$ cat config.mk
export PLATFORM = ihp-sg13g2
export DESIGN_NAME = ext_bus_ctrl
export DESIGN_NICKNAME = d
export VERILOG_FILES = /design/src/rtl/ext_bus_pkg.sv /design/src/rtl/ext_bus_ctrl_rr_arb2.sv /design/src/rtl/ext_bus_ctrl.sv
export SDC_FILE = /design/constraint.sdc
export NUM_CORES = 1
export LEC_CHECK = 0
export BUFFER_PORTS_ARGS = -buffer_cell sg13g2_buf_1
export CAP_MARGIN = 0
export CORE_ASPECT_RATIO = 0.5
export CORE_MARGIN = 35
export CORE_UTILIZATION = 40
export CTS_CLUSTER_SIZE = 6
export DETAILED_ROUTE_END_ITERATION = 16
export PLACE_DENSITY = 0.67
export SYNTH_ARGS = -nofsm -noshare
export SYNTH_HDL_FRONTEND = slang
export SYNTH_SLANG_ARGS = --single-unit
export TNS_END_PERCENT = 5
$ cat constraint.sdc
create_clock -name clk -period 1.2 [get_ports clk]
set_input_delay 0.06 -clock clk [delete_from_list [all_inputs] [get_ports clk]]
set_output_delay 0.06 -clock clk [all_outputs]
set_load 0.05 [all_outputs]
$ cat src/rtl/ext_bus_pkg.sv
// ext_bus_pkg: shared types and constants for the external
// multiplexed address/data bus sequencer.
package ext_bus_pkg;

    localparam int WAIT_W = 4;

    typedef enum logic [2:0] {
        S_IDLE,
        S_ADDR,
        S_HOLD,
        S_TURN,
        S_STRB,
        S_END
    } state_e;

    typedef struct packed {
        logic        we;
        logic        gnt;
        logic [15:0] addr;
        logic [15:0] wdata;
    } xfer_t;

    localparam logic        LE_RST   = 1'b0;
    localparam logic        OE_N_RST = 1'b1;
    localparam logic        WE_N_RST = 1'b1;
    localparam logic        DIR_RST  = 1'b0;
    localparam logic [15:0] BUS_RST  = 16'h0000;

endpackage

$ cat src/rtl/ext_bus_ctrl_rr_arb2.sv
// rr_arb2: two-request round-robin arbiter; the pointer holds the
// index of the last granted master and resets to 1.
module rr_arb2 (
    input  logic       clk,
    input  logic       rst_n,
    input  logic [1:0] req,
    input  logic       advance,
    output logic [1:0] grant
);

    logic last_q;
    logic last_d;

    always_comb begin
        grant[0] = req[0] & (~req[1] | last_q);
        grant[1] = req[1] & (~req[0] | ~last_q);
        last_d   = last_q;
        if (advance && (|req)) begin
            last_d = grant[1];
        end
    end

    always_ff @(posedge clk or negedge rst_n) begin
        if (!rst_n) begin
            last_q <= 1'b1;
        end else begin
            last_q <= last_d;
        end
    end

endmodule

$ cat src/rtl/ext_bus_ctrl.sv
// ext_bus_ctrl: arbitrates two masters onto the external muxed bus
// and sequences address latch, turnaround and OE/WE strobes.
module ext_bus_ctrl
    import ext_bus_pkg::*;
#(
    parameter int WAIT_STATES = 1
) (
    input  logic        clk,
    input  logic        rst_n,
    input  logic        m0_req,
    input  logic        m0_we,
    input  logic [15:0] m0_addr,
    input  logic [15:0] m0_wdata,
    output logic        m0_ack,
    input  logic        m1_req,
    input  logic        m1_we,
    input  logic [15:0] m1_addr,
    input  logic [15:0] m1_wdata,
    output logic        m1_ack,
    output logic [15:0] rdata,
    output logic [15:0] bus_out,
    input  logic [15:0] bus_in,
    output logic        bus_dir,
    output logic        le,
    output logic        oe_n,
    output logic        we_n,
    output logic        busy
);

    localparam logic [WAIT_W-1:0] WS = WAIT_W'(WAIT_STATES);

    state_e            state_q, state_d;
    xfer_t             xfer_q, xfer_d;
    logic [WAIT_W-1:0] cnt_q, cnt_d;
    logic [15:0]       rdata_q, rdata_d;
    logic [15:0]       bus_out_q, bus_out_d;
    logic              le_q, le_d;
    logic              oe_n_q, oe_n_d;
    logic              we_n_q, we_n_d;
    logic              dir_q, dir_d;
    logic              ack0_q, ack0_d;
    logic              ack1_q, ack1_d;
    logic              busy_q, busy_d;
    logic [1:0]        grant;
    logic              advance;

    assign advance = (state_q == S_IDLE);

    rr_arb2 u_arb (
        .clk     (clk),
        .rst_n   (rst_n),
        .req     ({m1_req, m0_req}),
        .advance (advance),
        .grant   (grant)
    );

    always_comb begin
        state_d = state_q;
        xfer_d  = xfer_q;
        cnt_d   = cnt_q;
        rdata_d = rdata_q;
        unique case (state_q)
            S_IDLE: begin
                if (|grant) begin
                    state_d     = S_ADDR;
                    xfer_d.gnt  = grant[1];
                    xfer_d.we   = grant[1] ? m1_we : m0_we;
                    xfer_d.addr = grant[1] ? m1_addr : m0_addr;
                    xfer_d.wdata = grant[1] ? m1_wdata : m0_wdata;
                end
            end
            S_ADDR: state_d = S_HOLD;
            S_HOLD: begin
                state_d = xfer_q.we ? S_STRB : S_TURN;
                cnt_d   = WS;
            end
            S_TURN: state_d = S_STRB;
            S_STRB: begin
                if (cnt_q == '0) begin
                    state_d = S_END;
                    if (!xfer_q.we) begin
                        rdata_d = bus_in;
                    end
                end else begin
                    cnt_d = cnt_q - WAIT_W'(1);
                end
            end
            S_END:   state_d = S_IDLE;
            default: state_d = S_IDLE;
        endcase
    end

    // Pins are decoded from the next state so every output is a flop.
    always_comb begin
        le_d      = 1'b0;
        oe_n_d    = 1'b1;
        we_n_d    = 1'b1;
        dir_d     = 1'b0;
        ack0_d    = 1'b0;
        ack1_d    = 1'b0;
        bus_out_d = bus_out_q;
        busy_d    = (state_d != S_IDLE);
        unique case (state_d)
            S_ADDR: begin
                le_d      = 1'b1;
                bus_out_d = xfer_d.addr;
            end
            S_HOLD: bus_out_d = xfer_d.addr;
            S_TURN: dir_d = 1'b1;
            S_STRB: begin
                if (xfer_d.we) begin
                    bus_out_d = xfer_d.wdata;
                    we_n_d    = 1'b0;
                end else begin
                    dir_d  = 1'b1;
                    oe_n_d = 1'b0;
                end
            end
            S_END: begin
                ack0_d = ~xfer_d.gnt;
                ack1_d = xfer_d.gnt;
                if (xfer_d.we) begin
                    bus_out_d = xfer_d.wdata;
                end else begin
                    dir_d = 1'b1;
                end
            end
            default: ;
        endcase
    end

    always_ff @(posedge clk or negedge rst_n) begin
        if (!rst_n) begin
            state_q   <= S_IDLE;
            xfer_q    <= '0;
            cnt_q     <= '0;
            rdata_q   <= '0;
            bus_out_q <= BUS_RST;
            le_q      <= LE_RST;
            oe_n_q    <= OE_N_RST;
            we_n_q    <= WE_N_RST;
            dir_q     <= DIR_RST;
            ack0_q    <= 1'b0;
            ack1_q    <= 1'b0;
            busy_q    <= 1'b0;
        end else begin
            state_q   <= state_d;
            xfer_q    <= xfer_d;
            cnt_q     <= cnt_d;
            rdata_q   <= rdata_d;
            bus_out_q <= bus_out_d;
            le_q      <= le_d;
            oe_n_q    <= oe_n_d;
            we_n_q    <= we_n_d;
            dir_q     <= dir_d;
            ack0_q    <= ack0_d;
            ack1_q    <= ack1_d;
            busy_q    <= busy_d;
        end
    end

    assign m0_ack  = ack0_q;
    assign m1_ack  = ack1_q;
    assign rdata   = rdata_q;
    assign bus_out = bus_out_q;
    assign bus_dir = dir_q;
    assign le      = le_q;
    assign oe_n    = oe_n_q;
    assign we_n    = we_n_q;
    assign busy    = busy_q;

endmodule

==> results of run 1 <==
## per-layer routing
| metal | wire length, µm | GRT usage, % | up-vias |
|---|---|---|---|
| Metal1 | - | - | 2083 |
| Metal2 | 11500 | 16.1 | 1771 |
| Metal3 | 7900 | 8.80 | 102 |
| Metal4 | 502 | 0.112 | 4 |
| Metal5 | 14 | 0 | - |
## critical path: cells and delay by family (launching register included)
family	cells	cell delay, ns
and+or+nand+nor	1	0.10
AOI/OAI and AO/OA	3	0.41
buffers and inverters	3	0.31
DFF	1	0.20
## sequential cells by signal, indices dropped and copies added, names as in the netlist
register / flops
bus_dir: 1
bus_out: 16
busy: 1
cnt_q: 4
le: 1
m0_ack: 1
m1_ack: 1
oe_n: 1
rdata: 16
state_q: 3
u_arb.last_q: 1
we_n: 1
xfer_q: 34
## area by class of cell
type	count	area, µm²
fill	894	6840
inverter	87	474
clock inverter	15	81.6
multi-input combinational	241	2530
sequential	81	3970
timing repair buffer	262	2600
clock buffer	17	749
## repair_timing
action / CTS / global route
pin swaps: 3 / 13
setup buffers: 3 / 9
hold buffers: 48 / 0
gates resized for setup: 1 / 13
endpoints found under the setup margin: 4 / 40
endpoints found under the hold margin: 32 / 0
## per-stage QoR
stage | setup WS [ns] | cells | area (µm²) | setup TNS (ns) | hold WS, ns
finish | 0.00901 | 703 | 10400 | 0 | 0.0645
global route | -0.0444 | 703 | 10400 | -0.258 | 0.0619
CTS | -0.0112 | 694 | 10300 | -0.0160 | 0.0446
detailed placement | -0.0337 | 611 | 8640 | -0.0780 | 0.243
global placement | 0.0368 | 611 | 8640 | 0 | 0.240
floorplan | 0.00490 | 444 | 7250 | 0 | 0.157
## worst min-delay path by stage
stage	start	end	slack, ns	cells after the start
floorplan	rst_n	bus_dir	0.16	0
global placement	m1_wdata[5]	xfer_q[5]	0.24	3
detailed placement	m1_wdata[7]	xfer_q[7]	0.24	3
CTS	m0_req	u_arb.last_q	0.04	3
global route	m0_req	u_arb.last_q	0.06	3
finish	m0_req	u_arb.last_q	0.06	3
## Yosys cell counts
cell type	count	area (µm²)
inv_1	87	474
dfrbpq_1	81	3970
nor2_1	57	414
nand4_1	34	370
a221oi_1	32	464
buf_1	26	189
o21ai_1	21	191
nand3_1	20	181
nor3_1	20	181
mux2_1	13	236
a21oi_1	11	99.8
buf_2	8	72.6
nand2_1	7	50.8
mux2_2	6	120
nor2b_1	4	36.3
nand2b_1	3	27.2
a21o_1	2	25.4
a22oi_1	2	21.7
and2_1	2	18.1
nor2_2	2	21.8
or3_1	2	25.4
and4_1	1	14.5
buf_8	1	23.6
nor3_2	1	16.3
or2_1	1	9.07
## report_power, final
part | switching (W) | internal [W]
Combinational | 0.00292 | 0.00180
Clock | 0.000910 | 0.00203
Sequential | 0.000370 | 0.00532
Total | 0.00420 | 0.00915
## cell families (layout without fill, tap and decap cells)
kind of cell / count (synthesis) / in the layout / synth area share (%)
flops: 81 / 81 / 54.7
mux: 19 / 19 / 4.90
compound gates: 68 / 68 / 11.1
simple gates: 154 / 154 / 18.8
buf+inv: 122 / 381 / 10.5
==> qor.yml, run 1 <==
outcome: "complete, but fails checks"
violations: "max-fanout violations"
initial_core_util_pct: 42.0
netlist_area_mm2: 0.00725
power_w: 0.0134
rrSetupSlack_ns: 0.009
netlist_instances: 444
insertion_delay_ns: 0.29
reg2reg_to: "bus_out[13]"
vdd_drop_max_mv: 14.5
tightestPinTransition_ns: 0.285
num_vias: 3960
nNetsFinal: 776
skew_ns: 0.00406
worstSetupStartpointType: "register"
area_delta_synth_final_pct: 43.5
synth_warnings: 1
cts_tree: "built"
routabilityCongestion: 0.523
drv_fanout: 1
firstDrtPassIters: 4
crit_chain: "buf_8 -> nor2b_1 -> a22oi_1 -> buf_1 -> buf_2 -> a221oi_1 -> a221oi_1"
min_period_ns: 1.19
std_cell_rows: 24
p_leak_nw: 508
layout_common_cells: "buf_1, inv_1, dfrbpq_1"
grt_pass1_wl_um: 29200
cap_violations: 0
critPathArrivalTime_ns: 1.33
core_area_mm2: 0.0172
cp_data_required_time_ns: 1.34
synth_nets: 530
crit_start: "state_q[2]"
cp-end-kind: "register"
synth_cell_type_count: 25
antenna_cells: 0
slew_violations: 0
layout-drive-gt1-share_pct: 9.67
path_clk_slew_ns: 0.03
min_path_type: "input pin to register"
setup_viol: 0
vias_per_cell: 5.63
tap_cells: 0
maxSlewHeadroom_pct: 88.6
drt-wirelength-per-cell_um: 28.4
ys_ff_latch: 81
antenna_found_initial: 0
path_max_fanout: 8
die-area_mm2: 0.0430
die_h_um: 165
wirelength_um: 19900
portBuffers: 124
track_usage_pct: 6.02
grt_pass1_vias: 4145
grt_max_degree: 17
dr.first_iter.drc_count: 339
hpwlAfterDp_um: 15600
syn_area_per_cell_um2: 16.3
finalCritPeriodShare_pct: 99.2
cts_buffers: 17
r2r_cells: 7
io_pins: 125
die_w_um: 260
htree_levels: 4
critPathMostFrequentCell: "a221oi_1"
cts.sinks: 81
final_util_pct: 60.4
path_class: "register to register"
crit_path_max_incr_delay_ns: 0.20
slowest_stage: "dfrbpq_1"
cts_buffer_depth: 2
timing.fmax_ghz: 0.840
hold_viol: 0
rsz0062_at_grt: "yes"
power.density_mw_per_mm2: 1280
layout_commonest_cell: "buf_1"
ant_nets: 0
drc_errors: 0
clockRootBuffer: "buf_8"
crit_end: "bus_out[13]"
r2r_start: "state_q[2]"
gr-total-overflow: 0
seq_area_frac_synth_pct: 54.7
Power figures use the tool's default switching activity.
==> run 2, diff against run 1 <==
--- a/config.mk
+++ b/config.mk
@@ -7,12 +7,14 @@
 export LEC_CHECK = 0
 export BUFFER_PORTS_ARGS = -buffer_cell sg13g2_buf_1
 export CAP_MARGIN = 0
+export CELL_PAD_IN_SITES_DETAIL_PLACEMENT = 1
+export CELL_PAD_IN_SITES_GLOBAL_PLACEMENT = 2
 export CORE_ASPECT_RATIO = 0.5
 export CORE_MARGIN = 35
-export CORE_UTILIZATION = 40
+export CORE_UTILIZATION = 30
 export CTS_CLUSTER_SIZE = 6
 export DETAILED_ROUTE_END_ITERATION = 16
-export PLACE_DENSITY = 0.67
+export PLACE_DENSITY_LB_ADDON = 0.1
 export SYNTH_ARGS = -nofsm -noshare
 export SYNTH_HDL_FRONTEND = slang
 export SYNTH_SLANG_ARGS = --single-unit
==> run 2 against run 1 <==
Against the previous run:
- the flow finishes with violations (max-fanout violations, negative setup slack)
- maximum frequency shrank 1.1%
- routed wire length rose by 4.0%
- sequential share of layout area down 1.3 points
- setup slack worse by 0.013 ns
- clock-buffer cell count stayed put
- die area increased by 21%
- combinational power up 6.6%
- critical path depth stayed put
- utilization is 14 points lower
- first-iteration DRC count down 69%
- worst hold slack better by 0.033 ns
- register-to-register slack about the same
- highest routed layer is now Metal4
==> qor.yml, run 2 (synthesis gave the netlist of run 1 again) <==
min_path_type: "input pin to register"
wirelength_um: 20700
path_clk_slew_ns: 0.03
critPathArrivalTime_ns: 1.35
cts_tree: "built"
path_class: "register to register"
area_delta_synth_final_pct: 48.6
worstSetupStartpointType: "register"
maxSlewHeadroom_pct: 85.5
grtUsagemetal3_pct: 8.16
hpwlAfterDp_um: 16600
dr.first_iter.drc_count: 105
grt_util_metal2_pct: 13.9
num_vias: 3812
power.density_mw_per_mm2: 1270
vias_per_cell: 5.32
cap_violations: 0
insertion_delay_ns: 0.30
layout_common_cells: "buf_1, inv_1, dfrbpq_1"
drt-wirelength-per-cell_um: 28.9
cts.sinks: 81
hold_viol: 0
tightestPinTransition_ns: 0.364
rsz0062_at_grt: "yes"
finalCritPeriodShare_pct: 100
io_pins: 125
portBuffers: 124
cts_buffer_depth: 2
grt_pass1_vias: 4293
slew_violations: 0
top_register: "xfer_q"
clockRootBuffer: "buf_8"
fin_ws_ns: -0.00444
cp_data_required_time_ns: 1.34
drv_fanout: 1
antenna_found_initial: 0
fin_area_mm2: 0.0108
grt_pass1_wl_um: 31400
skew_ns: 0.00914
path_max_fanout: 5
gr-total-overflow: 0
drc_errors: 0
die_w_um: 290
ant_nets: 0
core_area_mm2: 0.0232
std_cell_rows: 28
slowest_stage: "dfrbpq_2"
min_period_ns: 1.20
critPathMostFrequentCell: "buf_8"
grt_util_metal4_pct: 0
p_leak_nw: 795
layout_commonest_cell: "buf_1"
setup_viol: 1
die_h_um: 180
track_usage_pct: 5.35
largest_register_ffs: 34
htree_levels: 4
initial_core_util_pct: 31.2
power_w: 0.0137
fill_cells: 1612
tap_cells: 0
routabilityCongestion: 0.536
cts_buffers: 17
grt_max_degree: 17
outcome: "complete, but fails checks"
crit_chain: "buf_8 -> or3_1 -> buf_8 -> buf_8 -> o21ai_1 -> nand3_1 -> a221oi_1"
layout-drive-gt1-share_pct: 12.4
timing.fmax_ghz: 0.830
violations: "max-fanout violations, negative setup slack"
placed_area_mm2: 0.00901
vdd_drop_max_mv: 14.0
grt.busiest_layer: "Metal2"
crit_path_max_incr_delay_ns: 0.19
cp-end-kind: "register"
antenna_cells: 0
nNetsFinal: 789
firstDrtPassIters: 4
die-area_mm2: 0.0522
-- run 2: report_power, final --
group / internal, W / switching [W]
Clock: 0.00203 / 0.000933
Sequential: 0.00532 / 0.000357
Combinational: 0.00208 / 0.00295
Total: 0.00943 / 0.00424
-- run 2: path summary, 6_finish.rpt --
| check | slack, ns | end | depth (start not counted) | from |
|---|---|---|---|---|
| hold reg to reg | 0.28 | cnt_q[3] | 2 | cnt_q[3] |
| max in group asynchronous | 0.70 | xfer_q[19] | 3 | rst_n |
| hold / removal | 0.1 | xfer_q[17] | 5 | m1_addr[1] |
| setup / recovery | -0.004 | bus_out[3] | 7 | state_q[1] |
| min in group asynchronous | 0.26 | xfer_q[11] | 1 | rst_n |
| setup reg to reg | -0.004 | bus_out[3] | 7 | state_q[1] |
-- run 2: final cells by class --
class / count / area (µm²) / share of cell area [%]
multi-input combinational: 241 / 2550 / 23.7
clock buffer: 17 / 749 / 6.95
inverter: 87 / 474 / 4.39
timing repair buffer: 275 / 2950 / 27.4
sequential: 81 / 3970 / 36.8
clock inverter: 15 / 81.6 / 0.758
-- run 2: repair_timing --
item | 4_1_cts | 5_1_grt
setup buffers | 0 | 9
pin swaps | 0 | 10
hold buffers | 48 | 0
gates cloned | 0 | 0
gates resized for setup | 1 | 15
endpoints found under the hold margin | 32 | 0
setup endpoints to repair | 2 | 60
-- run 2: layer usage --
layer   share of wire [%]  routed length (µm)  up-vias
Metal1                  -                   -     2100
Metal2                 59               12200     1679
Metal3                 40                8340       33
Metal4               0.76                 158        0
Metal5                  0                   0        -
-- run 2: worst max-delay path, delay by kind of cell (launching register included) --
family / cells / cell delay, ns
flops: 1 / 0.19
simple gates: 2 / 0.32
buf+inv: 3 / 0.25
compound gates: 2 / 0.28
-- run 2: stage by stage --
| step | TNS (ns) | std cells | hold slack [ns] | worst slack [ns] | utilization [%] |
|---|---|---|---|---|---|
| after floorplan | 0 | 444 | 0.157 | 0.00490 | - |
| after global placement | 0 | 627 | 0.242 | 0.0349 | 38.8 |
| after detailed placement | 0 | 627 | 0.246 | 0.0137 | 38.8 |
| after CTS | -0.0121 | 707 | 0.0779 | -0.0121 | 45.8 |
| after global routing | -1.09 | 716 | 0.0937 | -0.102 | 46.4 |
| final | -0.00444 | 716 | 0.0973 | -0.00444 | 46.4 |
==> run 3, diff against run 2 <==
--- a/config.mk
+++ b/config.mk
@@ -15,6 +15,7 @@
 export CTS_CLUSTER_SIZE = 6
 export DETAILED_ROUTE_END_ITERATION = 16
 export PLACE_DENSITY_LB_ADDON = 0.1
+export RECOVER_POWER = 100
 export SYNTH_ARGS = -nofsm -noshare
 export SYNTH_HDL_FRONTEND = slang
 export SYNTH_SLANG_ARGS = --single-unit
==> run 3 against run 2 <==
Against the previous run:
- combinational power barely moved
- clock power about the same
- the run ends with max-fanout violations unresolved
- critical path depth unchanged
- die area unchanged
- setup slack improved by 0.0071 ns
- highest routed layer unchanged
- worst hold slack about the same
- non-clock buffer count did not move
- sequential power is essentially flat
- sequential share of layout area rose by 0.51 points
- largest cell class unchanged
==> qor.yml, run 3 (synthesis gave the netlist of run 1 again) <==
outcome: "complete, but fails checks"
violations: "max-fanout violations"
path_clk_slew_ns: 0.03
min_path_type: "input pin to register"
p_leak_nw: 800
slew_violations: 0
routabilityCongestion: 0.536
die_h_um: 180
wirelength_um: 20700
fill_cells: 1623
top_register: "xfer_q"
min_period_ns: 1.20
ant_nets: 0
io_pins: 125
path_class: "register to register"
gr-total-overflow: 0
tns_ns: 0
clockRootBuffer: "buf_8"
insertion_delay_ns: 0.30
grt.busiest_layer: "Metal2"
place_ws_ns: 0.0137
num_vias: 3811
die-area_mm2: 0.0522
std_cell_rows: 28
area_delta_synth_final_pct: 46.6
seq_area_mm2: 0.00397
cts_tree: "built"
power.density_mw_per_mm2: 1280
hpwlAfterDp_um: 16600
path_max_fanout: 5
drv_fanout: 1
cap_violations: 0
final_cells: 716
nNetsFinal: 789
antenna_found_initial: 0
worstSetupStartpointType: "register"
drt-wirelength-per-cell_um: 29.0
largest_register_ffs: 34
core_area_mm2: 0.0232
dr.first_iter.drc_count: 93
vdd_drop_max_mv: 14.0
timing.fmax_ghz: 0.835
maxSlewHeadroom_pct: 89.3
cts_buffer_depth: 2
grt_pass1_vias: 4293
vias_per_cell: 5.32
grt_util_metal4_pct: 0
cts_buffers: 17
skew_ns: 0.00850
tap_cells: 0
antenna_cells: 0
track_usage_pct: 5.35
multi_input_area_mm2: 0.00255
cp_data_required_time_ns: 1.34
cts.sinks: 81
rsz0062_at_grt: "yes"
grt_pass1_wl_um: 31400
layout-drive-gt1-share_pct: 10.5
layout_common_cells: "buf_1, inv_1, dfrbpq_1"
whs_ns: 0.0977
die_w_um: 290
setup_viol: 0
grt_util_metal2_pct: 13.9
fin_ws_ns: 0.00265
layout_commonest_cell: "buf_1"
place_inst: 627
portBuffers: 124
finalCritPeriodShare_pct: 99.8
tightestPinTransition_ns: 0.268
initial_core_util_pct: 31.2
cp-end-kind: "register"
grt_max_degree: 17
critPathArrivalTime_ns: 1.34
htree_levels: 4
grtUsagemetal3_pct: 8.16
drc_errors: 0
firstDrtPassIters: 4
hold_viol: 0
run 3: final timing paths:
| path | cells past startpoint | from | slack (ns) | endpoint |
|---|---|---|---|---|
| worst min register to register | 2 | cnt_q[3] | 0.28 | cnt_q[3] |
| worst max-delay path | 7 | state_q[1] | 0.003 | bus_out[3] |
| max in group asynchronous | 3 | rst_n | 0.55 | rdata[6] |
| worst max register to register | 7 | state_q[1] | 0.003 | bus_out[3] |
| worst min-delay path | 5 | m1_addr[1] | 0.1 | xfer_q[17] |
| min in group asynchronous | 1 | rst_n | 0.12 | xfer_q[11] |
run 3: timing repair:
| item | in CTS | in global routing |
|---|---|---|
| setup buffers | 0 | 9 |
| hold endpoints to repair | 32 | 0 |
| resized for setup | 1 | 15 |
| setup endpoints to repair | 2 | 60 |
| pin swaps | 0 | 10 |
| hold buffers | 48 | 0 |
run 3: final cells by class:
type,count,area share (%)
repair buffers,275,26.4
clock inverters,15,0.768
flip-flops and latches,81,37.3
multi-input cells,241,24.0
inverters,87,4.45
clock buffers,17,7.05
run 3: metrics by stage:
step	power [W]	utilization [%]	area (µm²)
2_1_floorplan	0.00852	-	7250
3_3_place_gp	0.0105	38.8	9010
3_5_place_dp	0.0105	38.8	9010
4_1_cts	0.0137	45.8	10600
5_1_grt	0.0144	45.8	10600
6_report	0.0136	45.8	10600
run 3: power breakdown:
group | switching (W) | internal, W
Combinational | 0.00295 | 0.00205
Clock | 0.000932 | 0.00203
Sequential | 0.000356 | 0.00532
run 3: worst max-delay path, stage by stage (launching register included):
cell and delay, ns:
dfrbpq_2 0.19, buf_8 0.08, or3_1 0.18, buf_8 0.10, buf_8 0.07, o21ai_1 0.10
nand3_1 0.14, a221oi_1 0.18
run 3: layer usage:
layer   up-vias  routed length, µm
Metal5        -                  0
Metal3       33               8280
Metal4        0                186
Metal1     2098                  -
Metal2     1680              12300
